## config.mk

```make
export PLATFORM = ihp-sg13g2
export DESIGN_NAME = fifo_write_arbiter
export DESIGN_NICKNAME = d
export VERILOG_FILES = /design/src/rtl/fifo_write_arbiter.sv
export SDC_FILE = /design/constraint.sdc
export NUM_CORES = 1
export LEC_CHECK = 0
export ABC_CLOCK_PERIOD_IN_PS = 8000
export BUFFER_PORTS_ARGS = -buffer_cell sg13g2_buf_2
export CAP_MARGIN = 20
export CORE_AREA = 18 18 174 177
export DETAILED_ROUTE_END_ITERATION = 10
export DIE_AREA = 0 0 192 195
export PLACE_DENSITY_LB_ADDON = 0.3
export SYNTH_ARGS = -nofsm -noshare
export SYNTH_HDL_FRONTEND = slang
export SYNTH_SLANG_ARGS = --single-unit
```

## constraint.sdc

```tcl
create_clock -name clk -period 8 [get_ports clk]
set_input_delay 1.2 -clock clk [delete_from_list [all_inputs] [get_ports clk]]
set_output_delay 1.2 -clock clk [all_outputs]
set_load 0.03 [all_outputs]
```

## src/rtl/fifo_write_arbiter.sv

```systemverilog
// Round-robin write arbiter: grants one requesting port per cycle with bounded bursts,
// registers the accepted entry into the FIFO write port, and discards entries whose valid bit is clear.
module fifo_write_arbiter #(
   parameter int NumPorts     = 4,
   parameter int EntryWidth   = 85,
   parameter int fifo_lg_size = 12,
   parameter int AFullMargin  = 2,
   parameter int BurstLen     = 4,
   parameter int ValidBitPos  = 81
) (
   input  logic                             clk,
   input  logic                             rst,
   input  logic [NumPorts-1:0]              req,
   input  logic [NumPorts*EntryWidth-1:0]   req_data,
   output logic [NumPorts-1:0]              gnt,
   output logic                             fifo_wr_en,
   output logic [EntryWidth-1:0]            fifo_buf_in,
   input  logic                             fifo_buf_full,
   input  logic [fifo_lg_size:0]            fifo_counter,
   output logic [15:0]                      drop_count,
   output logic [$clog2(NumPorts)-1:0]      cur_port,
   output logic                             state_dbg
);

   localparam int PortW    = $clog2(NumPorts);
   localparam int BurstW   = 4;
   localparam int OccW     = fifo_lg_size + 2;
   localparam int FifoSize = 1 << fifo_lg_size;
   localparam logic [OccW-1:0] AFullThresh = OccW'(FifoSize - AFullMargin);

   typedef enum logic {IDLE = 1'b0, HOLD = 1'b1} state_t;

   state_t                 state_q, state_d;
   logic [PortW-1:0]       cur_port_q, cur_port_d;
   logic [BurstW-1:0]      burst_q, burst_d;
   logic                   fifo_wr_en_q, fifo_wr_en_d;
   logic [EntryWidth-1:0]  fifo_buf_in_q, fifo_buf_in_d;
   logic [15:0]            drop_count_q, drop_count_d;

   logic [OccW-1:0]        occ;
   logic                   stall;
   logic                   arb_found;
   logic [PortW-1:0]       arb_idx;
   logic                   gnt_en;
   logic [PortW-1:0]       gnt_idx;
   logic [EntryWidth-1:0]  sel_entry;
   logic                   xfer;

   // The write already in flight counts against the reserve so the FIFO never overflows.
   assign occ   = OccW'(fifo_counter) + OccW'(fifo_wr_en_q);
   assign stall = fifo_buf_full || (occ >= AFullThresh);

   // Search from the port after cur_port; while holding, the current owner only wins by re-grant.
   always_comb begin
      arb_found = 1'b0;
      arb_idx   = '0;
      for (int i = 1; i <= NumPorts; i++) begin
         if (!arb_found && req[(int'(cur_port_q) + i) % NumPorts] &&
             !(state_q == HOLD && ((int'(cur_port_q) + i) % NumPorts) == int'(cur_port_q))) begin
            arb_found = 1'b1;
            arb_idx   = PortW'((int'(cur_port_q) + i) % NumPorts);
         end
      end
   end

   always_ff @(posedge clk or posedge rst) begin
      if (rst) begin
         state_q       <= IDLE;
         cur_port_q    <= PortW'(NumPorts - 1);
         burst_q       <= '0;
         fifo_wr_en_q  <= 1'b0;
         fifo_buf_in_q <= '0;
         drop_count_q  <= '0;
      end else begin
         state_q       <= state_d;
         cur_port_q    <= cur_port_d;
         burst_q       <= burst_d;
         fifo_wr_en_q  <= fifo_wr_en_d;
         fifo_buf_in_q <= fifo_buf_in_d;
         drop_count_q  <= drop_count_d;
      end
   end

   always_comb begin
      state_d    = state_q;
      cur_port_d = cur_port_q;
      burst_d    = burst_q;
      gnt_en     = 1'b0;
      gnt_idx    = cur_port_q;
      if (!stall) begin
         case (state_q)
            IDLE: begin
               if (arb_found) begin
                  gnt_en     = 1'b1;
                  gnt_idx    = arb_idx;
                  cur_port_d = arb_idx;
                  burst_d    = BurstW'(1);
                  state_d    = HOLD;
               end
            end
            HOLD: begin
               if (req[cur_port_q] && (burst_q < BurstW'(BurstLen))) begin
                  gnt_en  = 1'b1;
                  burst_d = burst_q + BurstW'(1);
               end else if (arb_found) begin
                  gnt_en     = 1'b1;
                  gnt_idx    = arb_idx;
                  cur_port_d = arb_idx;
                  burst_d    = BurstW'(1);
               end else begin
                  state_d = IDLE;
                  burst_d = '0;
               end
            end
            default: state_d = IDLE;
         endcase
      end
   end

   always_comb begin
      gnt = '0;
      if (gnt_en && !rst) gnt[gnt_idx] = 1'b1;
      sel_entry     = req_data[int'(gnt_idx)*EntryWidth +: EntryWidth];
      xfer          = |gnt;
      fifo_wr_en_d  = xfer && sel_entry[ValidBitPos];
      fifo_buf_in_d = xfer ? sel_entry : fifo_buf_in_q;
      drop_count_d  = drop_count_q;
      if (xfer && !sel_entry[ValidBitPos] && (drop_count_q != 16'hFFFF))
         drop_count_d = drop_count_q + 16'd1;
   end

   assign fifo_wr_en  = fifo_wr_en_q;
   assign fifo_buf_in = fifo_buf_in_q;
   assign drop_count  = drop_count_q;
   assign cur_port    = cur_port_q;
   assign state_dbg   = state_q;

endmodule

```

==> summary.md, run 1 <==
| Metric | Value |
|---|---|
| DP HPWL | 30.9 mm |
| Die ar. | ~37,000 um2 |
| Avg Vias per Cell | 5.96 |
| Clock Pin Slew Worst Setup and Hold Paths | 0.03 ns |
| Max_slew headroom | 81.2% |
| H-Tree Depth | 4 |
| WL final | between 30 and 40 mm |
| Fin crit share | 50.6% |
| Cell Rows | 41 |
| RSZ-0062 raised after global routing | no |
| Crit path DAT | 2.85 ns |
| Vias in the first global route | 6,200 |
| Max VDD drop | 0.00209 V |
| Worst-skew pair later-pin latency | approximately 0.30 ns |
| Crit start category | input port |
| Critical path class | input port to output pin |
| Max Cap Viol | 0 |
| Die extent in x | 192 um |
| Slew of the pin with the lowest slew margin | about 0.47 ns |
| Slowest CP cell | buf_1 |
| Well-tap cell count | 0 |
| Yosys cell types | 27 |
| Period minus WS final | 4.05 ns |
| # IOs | 469 |
| Ant diodes | 0 |
| Yosys warning count | 1 |
| Drt wl/cell | 37.1 um |
| Share of the yosys chip area belonging to registers | 45.1% |
| Die Height | 195 um |
| Fin Setup TNS | 0 ns |
| Clk sinks | 108 |
| Max-fanout violation count | 1 |
| Synthesized cell area | 11,700 um2 |
| PD cells | approximately 180 nW/um2 |
| Failing checks | fanout limit |
| IO Port Bufs | between 400 and 500 |
| Core Area | approximately 24,000 um2 |
| Initial antenna violation count | 0 |
| Post-CTS Resized | 0 |
| Outcome | finished, violations left |
| Global route total overflow | 0 |
| Antenna Nets Post-Route | 0 |
| Final setup violating endpoints | 0 |
| Clock Skew | 0.00229 ns |
| CP Capture Type | output pin |
| Min-Delay Path Class | register to register |
| GRT Total Usage | 12.1% |
| Fin nets | between 1,000 and 1,500 |
| Mapped Cells | between 400 and 500 |
| Clock tree buffer depth | 2 |
| Leakage | 598 nW |
| Worst-path cell chain | buf_2 -> mux4_1 -> and2_1 -> nor4_2 -> nand3_1 -> o21ai_1 -> buf_1 -> buf_1 -> nor2_1 -> buf_2 |
| Critical path fanouts, max | 8 |
| Total power | ~3 mW |
| Fraction of layout cells with a size suffix above 1 | 50.8% |
| Setup Buffers After CTS | 0 |
| Placer Congestion | 0.670 |
| Initial DRC Count | 320 |
| 1st-pass router iterations | 4 |
| Crit-path leading delay family | buffers and inverters |
| CTS tree | done |
| Final hold violations | 0 |
| Compound-gate portion of the synthesized area | 2.12% |
| Syn nets | 802 |
| Largest net degree at the start of global routing | 17 |
| Simple-gate share of the synthesized area | 5.55% |
| FMAX | 247 MHz |
| Mapped Avg Cell Area | 26.5 um2 |
| Synth Register Bits | 108 |
| Largest family of logic cells by synthesized area | multiplexers |
| Global-route wire length before repair | 49.9 mm |
| CTS root buf | buf_8 |
| Post-synthesis xor/xnor area fraction | approximately 1.7% |
| Vias | 5,707 |
| Delay of the slowest cell on the worst path | 0.31 ns |
| Post-CTS Hold Buffers | 0 |
| CTS buffer count | 17 |
| Area Growth Syn to Fin | 43.3% |
| Mux share of post-synthesis cell area | 41.4% |
| Fin. max-slew vios | 0 |
| Crit path buf inv count | 4 |
| DR DRC count | 0 |
| WP data required | slightly below 7 ns |
| Starting Density | 48.7% |
==> per-layer routing <==
layer   track usage [%]  up-vias  wire (um)
Metal3             20.2      131      16600
Metal4            0.209        0        913
Metal1                -     2939          -
Metal5                0        -          0
Metal2             28.8     2637      18000
==> final cells by class <==
class / instances / area (um2)
clock buffer: 17 / 749
clock inverter: 4 / 21.8
fill: 1065 / 7290
inverter: 18 / 98.0
multi-input combinational: 281 / 5960
sequential: 108 / 5290
timing repair buffer: 529 / 4690
==> Yosys cell counts <==
master	instances	area share (%)
nor2b_1	2	0.15
buf_4	2	0.25
mux2_1	85	13
nor3_1	8	0.62
nor2_1	11	0.68
a21oi_1	8	0.62
mux4_1	87	28
buf_1	10	0.62
a21o_1	1	0.11
and4_1	1	0.12
nand2b_1	5	0.39
o21ai_1	12	0.93
nand4_1	13	1.2
nand2_1	8	0.49
xor2_1	1	0.12
inv_1	18	0.84
dfrbpq_1	108	45
a221oi_1	3	0.37
buf_2	18	1.4
a22oi_1	1	0.092
buf_8	5	1.0
nand3_1	7	0.54
nor4_2	1	0.19
xnor2_1	13	1.6
and2_1	8	0.62
or2_1	1	0.077
nor4_1	5	0.46
==> placed cells by master, fill, tap and decap left out, drive strengths merged <==
cell type  Yosys  final
mux2          85     85
xnor2         13     13
and4           1      1
nand3          7      7
nand2          8      8
nor2b          2      2
o21ai         12     12
inv           18     22
dfrbpq       108    108
and2           8      8
buf           35    546
a21o           1      1
a221oi         3      3
xor2           1      1
nor4           6      6
or2            1      1
nor3           8      8
nand2b         5      5
nand4         13     13
nor2          11     11
a22oi          1      1
mux4          87     87
a21oi          8      8
==> logic make-up after synthesis <==
group                  after synthesis
AO/OA/AOI/OAI                       25
XOR/XNOR                            14
buffers and inverters               53
flip-flops                         108
multiplexers                       172
AND/OR/NAND/NOR                     70
==> where the power goes <==
part	internal, mW	switching (mW)
clock network	0.301	0.152
logic	0.775	0.655
registers	1.06	0.0903
total	2.13	0.898
==> stage by stage <==
stage	std cells	cell area, um2	setup WS (ns)	utilization (%)	hold slack (ns)
global placement	936	16000	3.89	66.5	0.276
detailed placement	936	16000	3.79	66.5	0.284
global route	957	16800	3.83	69.7	0.307
floorplan	442	11700	3.10	-	0.272
finish	957	16800	3.95	69.7	0.289
CTS	957	16800	3.99	69.7	0.293
==> registers in the layout, indices dropped and copies added, names as in the netlist <==
name / cells
state_dbg: 1
burst_q: 3
fifo_wr_en: 1
cur_port: 2
fifo_buf_in: 85
drop_count: 16
==> path summary, 6_finish.rpt <==
path                                from              end  slack (ns)  cells past startpoint
min                        drop_count[4]    drop_count[4]        0.29                      1
max                               req[0]           gnt[1]        3.95                     10
max in group asynchronous            rst  fifo_buf_in[51]        5.56                      7
min reg2reg                drop_count[4]    drop_count[4]        0.29                      1
min in group asynchronous            rst  fifo_buf_in[20]        1.39                      3
max reg2reg                  cur_port[1]  fifo_buf_in[17]        4.69                     14
==> worst register-to-register path, stage by stage (launching register included) <==
cell and delay (ns):
dfrbpq_1 0.20, buf_1 0.18, mux4_1 0.20, and2_1 0.12
nor4_2 0.18, nand3_1 0.11, o21ai_1 0.09, buf_1 0.30
buf_1 0.26, buf_1 0.24, buf_1 0.34, buf_1 0.26
buf_1 0.30, mux4_1 0.30, mux2_1 0.12
No activity file was read; power rests on OpenSTA's default activity.
==> run 2: changes to the inputs <==
Settings changed: ABC_AREA from default to 1, ABC_CLOCK_PERIOD_IN_PS 8000 to 3500, CORE_AREA 18 18 174 177 to 18 18 189 192, DIE_AREA 0 0 192 195 to 0 0 207 210.
Clock period 8 ns to 3.5 ns, I/O delays scaled along.
==> run 2 against run 1 <==
The run still ends with fanout limit unresolved. Combinational power rose by 94%. Clock-buffer cell count did not move. First-iteration DRC count rose by 12%. Critical path type is now register to output pin. Critical endpoint is now gnt[0]. Largest cell class unchanged.
==> summary.md, run 2 <==
| Metric | Value |
|---|---|
| 1st-pass router iterations | 4 (unchanged) |
| Leakage | 856 nW (was 598 nW) |
| Combinational share of power | 44.1% (was 47.2%) |
| # IOs | 469 (unchanged) |
| Finished Core Util | 59.0% (was 69.7%) |
| Synth top area cells | dfrbpq_1 45%, a22oi_1 14%, nand2_1 11%, a21oi_1 8.4%, nand2b_1 5.1% (was dfrbpq_1 45%, mux4_1 28%, mux2_1 13%, xnor2_1 1.6%, buf_2 1.4%) |
| Initial DRC Count | 357 (was 320) |
| Clock Pin Slew Worst Setup and Hold Paths | 0.03 ns (about the same) |
| CP Capture Type | output pin (unchanged) |
| Final setup violating endpoints | 0 (unchanged) |
| Crit start category | register (was input port) |
| Failing checks | fanout limit (unchanged) |
| Cell Rows | 45 (was 41) |
| Sw frac | 37.0% (was 29.6%) |
| Slew of the pin with the lowest slew margin | 0.556 ns (was 0.471 ns) |
| Max Cap Viol | 0 (unchanged) |
| Prevailing post-synth register cell | dfrbpq_1 (unchanged) |
| Final worst slack | 0.906 ns (was 3.95 ns) |
| Sequential Power Share | 39.6% (was 37.9%) |
| Fin crit share | 74.1% |
| Global route total overflow | 0 (unchanged) |
| Area of the multi-input gates | 5650 um2 (was 5960 um2) |
| Metal4 Track Usage GR | 0.0699% (was 0.209%) |
| Clock Skew | 0.00321 ns (was 0.00229 ns) |
| Most common cell after layout, fill and taps aside | buf_2 (unchanged) |
| FMAX | about 390 MHz |
| WL final | 41.7 mm (was 35.5 mm) |
| Antenna Nets Post-Route | 0 (unchanged) |
| Max-fanout violation count | 1 (unchanged) |
| Synth top area share | 45.1% (about the same) |
| Pre-CTS WS | 0.914 ns (was 3.79 ns) |
| Max FFs per register | 85 (unchanged) |
| Min-Delay Path Class | register to register (unchanged) |
| Max_slew headroom | 77.8% (was 81.2%) |
| Clock tree buffer depth | 2 (unchanged) |
| Setup Buffers After CTS | 0 (unchanged) |
| Period minus WS final | 2.59 ns |
| Avg Vias per Cell | 5.85 (was 5.96) |
| DR DRC count | 0 (unchanged) |
| Max VDD drop | 0.00811 V (was 0.00209 V) |
| DP HPWL | 35.6 mm (was 30.9 mm) |
| Core Area | 29,000 um2 (was 24,100 um2) |
| Psw | 2.33 mW (was 898 uW) |
| Fin. max-slew vios | 0 (unchanged) |
| Post-CTS Resized | 0 (unchanged) |
| RSZ-0062 raised after global routing | no (unchanged) |
| Area Growth Syn to Fin | 45.5% (was 43.3%) |
| Critical path fanouts, max | 8 (unchanged) |
| Drt wl/cell | 30.3 um (was 37.1 um) |
| Area after DPL | 16,300 um2 (was 16,000 um2) |
| Placed cells | 1,355 (was 936) |
| Outcome | finished, violations left (unchanged) |
| Most Crowded Layer GR | Metal2 (unchanged) |
| Final hold violations | 0 (unchanged) |
| Total power | 6.31 mW (was 3.03 mW) |
| Initial antenna violation count | 0 (unchanged) |
| CTS buffer count | 17 (unchanged) |
| Metal3 Use GR | 21.3% (was 20.2%) |
| Fraction of layout cells with a size suffix above 1 | 37.1% (was 50.8%) |
| CTS tree | done (unchanged) |
| PD cells | 369 nW/um2 (was 180 nW/um2) |
| Synthesized cell area | 11,700 um2 (about the same) |
| GRT Metal2 Usage | 28.5% (was 28.8%) |
| Yosys cell types | 26 (was 27) |
| Well-tap cell count | 0 (unchanged) |
| Critical path class | register to output pin (was input port to output pin) |
| Die ar. | 43,500 um2 (was 37,400 um2) |
| Syn nets | 1,191 (was 802) |
| Starting Density | 40.5% (was 48.7%) |
| Largest net degree at the start of global routing | 17 (unchanged) |
| CTS root buf | buf_8 (unchanged) |
| Synth Register Bits | 108 (unchanged) |
| Cell with the most instances after synthesis | nand2_1 (was dfrbpq_1) |
| Hold Path Depth | 2 (was 1) |
| GRT Total Usage | 12.3% (was 12.1%) |
| Fin Setup TNS | 0 ns (unchanged) |
| Vias | 8,051 (was 5,707) |
| H-Tree Depth | 4 (unchanged) |
| Pint | 3.98 mW (was 2.13 mW) |
| Vias in the first global route | 8,241 (was 6,200) |
| Register area | 5290 um2 (unchanged) |
| Highest-count cells in the layout ignoring fill and taps | 472 x buf_2, 176 x nand2_1, 148 x a22oi_1 (was 468 x buf_2, 108 x dfrbpq_1, 87 x mux4_1) |
| Mapped Avg Cell Area | 14.1 um2 (was 26.5 um2) |
| Fill cells | 1,619 (was 1,065) |
| Die extent in x | 207 um (was 192 um) |
| Clock Power Share | 16.4% (was 14.9%) |
| WP data required | 2.97 ns (was 6.80 ns) |
| Hold_ws | 0.293 ns (was 0.289 ns) |
| Placer Congestion | 0.660 (was 0.670) |
| R2R depth | 18 (was 14) |
| Fin nets | 1,734 (was 1,315) |
| IO Port Bufs | 468 (unchanged) |
| Worst-skew pair later-pin latency | 0.30 ns (about the same) |
| Crit path DAT | 2.07 ns (was 2.85 ns) |
| Ant diodes | 0 (unchanged) |
| Top post-synthesis cells by count | 176 x nand2_1, 148 x a22oi_1, 109 x a21oi_1 (was 108 x dfrbpq_1, 87 x mux4_1, 85 x mux2_1) |
| Yosys warning count | 1 (unchanged) |
| Post-CTS Hold Buffers | 0 (unchanged) |
| Global-route wire length before repair | 59.6 mm (was 49.9 mm) |
| Mapped Cells | 831 (was 442) |
| Yosys top cell by area | dfrbpq_1 (unchanged) |
| Share of the yosys chip area belonging to registers | 45.1% (about the same) |
| Clk sinks | 108 (unchanged) |
| Count of non-filler cells in the finished layout | 1,376 (was 957) |
| Die Height | 210 um (was 195 um) |
| Design area | 17,100 um2 (was 16,800 um2) |
run 2: layout make-up:
| class | instances | share of cell area, % |
|---|---|---|
| Inverter | 44 | 1.41 |
| Multi-Input combinational cell | 617 | 33.0 |
| Clock buffer | 17 | 4.38 |
| Clock inverter | 4 | 0.127 |
| Timing Repair Buffer | 586 | 30.1 |
| Sequential cell | 108 | 31.0 |
run 2: final timing paths:
check	startpoint	end	slack [ns]
worst min-delay path	fifo_buf_in[33]	fifo_buf_in[33]	0.29
worst max-delay path	cur_port[0]	gnt[0]	0.91
min in group asynchronous	rst	fifo_buf_in[32]	0.63
worst max register to register	cur_port[0]	fifo_buf_in[2]	1.05
worst min register to register	fifo_buf_in[33]	fifo_buf_in[33]	0.29
max in group asynchronous	rst	fifo_buf_in[18]	2.02
run 2: logic make-up (layout without fill, tap and decap cells):
group           count (synthesis)  count (layout)  share of synthesized area (%)
flops                         108             108                           45.1
xor+xnor                       11              11                           1.36
buf+inv                       106             651                           6.88
compound gates                268             268                           23.0
simple gates                  338             338                           23.7
run 2: routing by layer:
| layer | wire length, um | vias to the layer above |
|---|---|---|
| Metal5 | 23 | - |
| Metal4 | 1290 | 2 |
| Metal3 | 20100 | 227 |
| Metal2 | 20300 | 3743 |
| Metal1 | - | 4079 |
run 2: power by group through the flow:
stage / clock network (mW) / registers (mW) / logic, mW
2_1_floorplan: 0 / 2.90 / 1.29
3_3_place_gp: 0 / 2.51 / 2.73
3_5_place_dp: 0 / 2.51 / 2.76
4_1_cts: 1.06 / 2.50 / 2.76
5_1_grt: 1.10 / 2.53 / 3.03
6_report: 1.03 / 2.50 / 2.78
run 2: worst max-delay path, stage by stage, from the launching register on:
cell and delay, ns:
dfrbpq_1 0.21, buf_1 0.18, nor2_1 0.07, nor2_1 0.11, inv_1 0.05, nor2_1 0.12
nand3_1 0.12, inv_1 0.06, nand3_1 0.11, nand2_1 0.08, nor2_2 0.05, inv_1 0.12
buf_1 0.24, nor3_1 0.11, buf_2 0.13
==> run 3: changes to the inputs <==
Settings changed: ABC_AREA 1 to 0, ABC_CLOCK_PERIOD_IN_PS 3500 to 2150.
Clock period 3.5 ns to 2.15 ns, I/O delays scaled along.
==> run 3 against run 2 <==
The run still ends with fanout limit unresolved. Total power increased by 85%. Cell count down 29%. Non-clock buffer count shrank 32. Global-route usage is 1.4 points lower. Register-to-register slack got worse by 0.86 ns.
==> summary.md, run 3 (synthesis gave the netlist of run 1 again) <==
| Metric | Value |
|---|---|
| Period minus WS final | just over 2 ns |
| FMAX | 496 MHz |
| Post-CTS Hold Buffers | 0 (unchanged) |
| Critical path class | register to output pin (unchanged) |
| Crit-path leading delay family | buffers and inverters (unchanged) |
| Vias | 5,728 (was 8,051) |
| Detail Route Metal4 WL | 804 um (was 1.29 mm) |
| Slew of the pin with the lowest slew margin | 0.322 ns (was 0.556 ns) |
| CTS tree | done (unchanged) |
| Total power | 11.7 mW (was 6.31 mW) |
| Fraction of layout cells with a size suffix above 1 | 54.6% (was 37.1%) |
| WL final | 37.0 mm (was 41.7 mm) |
| Worst setup startpoint | cur_port[0] (unchanged) |
| GRT Total Usage | 10.9% (was 12.3%) |
| Leakage | 873 nW (was 856 nW) |
| Psw | 3.43 mW (was 2.33 mW) |
| Global route total overflow | 0 (unchanged) |
| Hold_ws | 0.251 ns (was 0.293 ns) |
| Worst-skew pair later-pin latency | 0.30 ns (about the same) |
| CP Capture Type | output pin (unchanged) |
| Delay of the slowest cell on the worst path | 0.24 ns (about the same) |
| Max Cap Viol | 0 (unchanged) |
| Sw frac | 29.4% (was 37.0%) |
| Pint | 8.25 mW (was 3.98 mW) |
| Die ar. | 43,500 um2 (unchanged) |
| Clk sinks | 108 (unchanged) |
| Fin. max-slew vios | 0 (unchanged) |
| Highest-count cells in the layout ignoring fill and taps | 485 x buf_2, 106 x dfrbpq_1, 87 x mux4_1 (was 472 x buf_2, 176 x nand2_1, 148 x a22oi_1) |
| Worst-path cell chain | mux4_1 -> and2_2 -> nor4_2 -> buf_2 -> and2_1 -> o21ai_1 -> buf_8 -> buf_8 -> nor2_1 -> buf_2 (was buf_1 -> nor2_1 -> nor2_1 -> inv_1 -> nor2_1 -> nand3_1 -> inv_1 -> nand3_1 -> nand2_1 -> nor2_2 -> inv_1 -> buf_1 -> nor3_1 -> buf_2) |
| Crit path buf inv count | 4 (was 6) |
| Max-fanout violation count | 1 (unchanged) |
| Initial antenna violation count | 0 (unchanged) |
| Final hold violations | 0 (unchanged) |
| Fin nets | 1,340 (was 1,734) |
| # IOs | 469 (unchanged) |
| Initial DRC Count | 263 (was 357) |
| FF-to-FF Start | cur_port[0] (unchanged) |
| 1st-pass router iterations | 4 (unchanged) |
| Outcome | finished, violations left (unchanged) |
| Placed cells | 954 (was 1,355) |
| Fill cells | 1,460 (was 1,619) |
| WP data required | 1.83 ns (was 2.97 ns) |
| Cell Rows | 45 (unchanged) |
| Crit path DAT | 1.69 ns (was 2.07 ns) |
| Ant diodes | 0 (unchanged) |
| DR DRC count | 0 (unchanged) |
| Avg Vias per Cell | 5.83 (was 5.85) |
| DP HPWL | 32.3 mm (was 35.6 mm) |
| Wl on Metal2 | 18.5 mm (was 20.3 mm) |
| Crit start category | register (unchanged) |
| RSZ-0062 raised after global routing | yes (was no) |
| Most common cell after layout, fill and taps aside | buf_2 (unchanged) |
| IO Port Bufs | 468 (unchanged) |
| Global-route wire length before repair | 51.5 mm (was 59.6 mm) |
| Antenna Nets Post-Route | 0 (unchanged) |
| Core Area | 29,000 um2 (unchanged) |
| Well-tap cell count | 0 (unchanged) |
| Critical path fanouts, max | 7 (was 8) |
| Register area | 5290 um2 (about the same) |
| Max FFs per register | 85 (unchanged) |
| Metal3 routed WL | 17.7 mm (was 20.1 mm) |
| Finished Core Util | 60.0% (was 59.0%) |
| Count of non-filler cells in the finished layout | 982 (was 1,376) |
| Clock Skew | 0.00207 ns (was 0.00321 ns) |
| Starting Density | 40.5% (about the same) |
| Die Height | 210 um (unchanged) |
| Vias in the first global route | 6,430 (was 8,241) |
| Clock Power Share | 14.5% (was 16.4%) |
| Max_slew headroom | 87.2% (was 77.8%) |
| Final setup violating endpoints | 0 (unchanged) |
| PD cells | 672 nW/um2 (was 369 nW/um2) |
| Sequential Power Share | 36.5% (was 39.6%) |
| Design area | 17,400 um2 (was 17,100 um2) |
| Clock Pin Slew Worst Setup and Hold Paths | 0.03 ns (about the same) |
| Drt wl/cell | 37.7 um (was 30.3 um) |
| Min-Delay Path Class | input port to async pin (was register to register) |
| Die extent in x | 207 um (unchanged) |
| Largest net degree at the start of global routing | 17 (unchanged) |
| Area Growth Syn to Fin | 48.2% (was 45.5%) |
| CTS root buf | buf_8 (unchanged) |
| Fin crit share | 93.7% |
| Max VDD drop | 0.0101 V (was 0.00811 V) |
| CTS buffer count | 17 (unchanged) |
| H-Tree Depth | 4 (unchanged) |
| Clock tree buffer depth | 2 (unchanged) |
| Combinational share of power | 49.0% (was 44.1%) |
| Area after DPL | 16,400 um2 (was 16,300 um2) |
| Failing checks | fanout limit (unchanged) |
| Slowest CP cell | mux4_1 (was buf_1) |
| Placer Congestion | 0.681 (was 0.660) |
| Area of the multi-input gates | 6000 um2 (was 5650 um2) |
==> run 3: final timing paths <==
path	to	slack, ns	cells past startpoint
worst max-delay path	gnt[1]	0.14	10
worst min-delay path	fifo_buf_in[13]	0.25	2
worst max register to register	fifo_buf_in[63]	0.19	11
worst min register to register	drop_count[1]	0.29	1
max in group asynchronous	fifo_buf_in[49]	0.96	6
min in group clk	drop_count[1]	0.29	1
==> run 3: power groups by stage <==
| stage | clock [mW] | combinational [mW] | sequential, mW |
|---|---|---|---|
| 3_5_place_dp | 0 | 5.66 | 4.28 |
| 2_1_floorplan | 0 | 3.19 | 4.99 |
| 6_report | 1.69 | 5.72 | 4.27 |
| 5_1_grt | 1.79 | 6.01 | 4.35 |
| 4_1_cts | 1.72 | 5.66 | 4.28 |
| 3_3_place_gp | 0 | 5.61 | 4.29 |
==> run 3: metrics by stage <==
stage / TNS (ns) / setup WS (ns)
after floorplan: 0 / 0.0641
after global placement: 0 / 0.103
after detailed placement: 0 / 0.0688
after CTS: 0 / 0.0121
after global routing: -0.0166 / -0.00799
final: 0 / 0.136
==> run 3: worst reg2reg max path, stage by stage, from the launching register on <==
cell,delay [ns]
dfrbpq_2,0.19
mux4_1,0.24
and2_2,0.11
nor4_2,0.15
nand3_1,0.11
o21ai_1,0.09
buf_8,0.12
buf_1,0.12
buf_2,0.17
buf_4,0.18
mux4_1,0.25
mux2_1,0.11
==> run 3: what timing repair did <==
item	in CTS	in global routing
pin swaps	1	3
endpoints found under the setup margin	3	11
setup buffers	2	5
gates resized for setup	4	18
gates cloned	0	0
==> run 3: layer usage <==
| layer | up-vias | GRT usage (%) | part of all wire (%) |
|---|---|---|---|
| Metal2 | 2643 | 25.3 | 50 |
| Metal3 | 92 | 18.6 | 48 |
| Metal4 | 0 | 0.230 | 2.2 |
| Metal5 | - | 0 | 0 |
| Metal1 | 2993 | - | - |
==> run 3: cell type report <==
| cell class | instances | share of cell area (%) |
|---|---|---|
| Clock buffer | 17 | 4.31 |
| Timing Repair Buffer | 554 | 30.0 |
| Inverter | 18 | 0.605 |
| Sequential cell | 108 | 30.5 |
| Multi-Input combinational cell | 281 | 34.5 |
| Clock inverter | 4 | 0.125 |
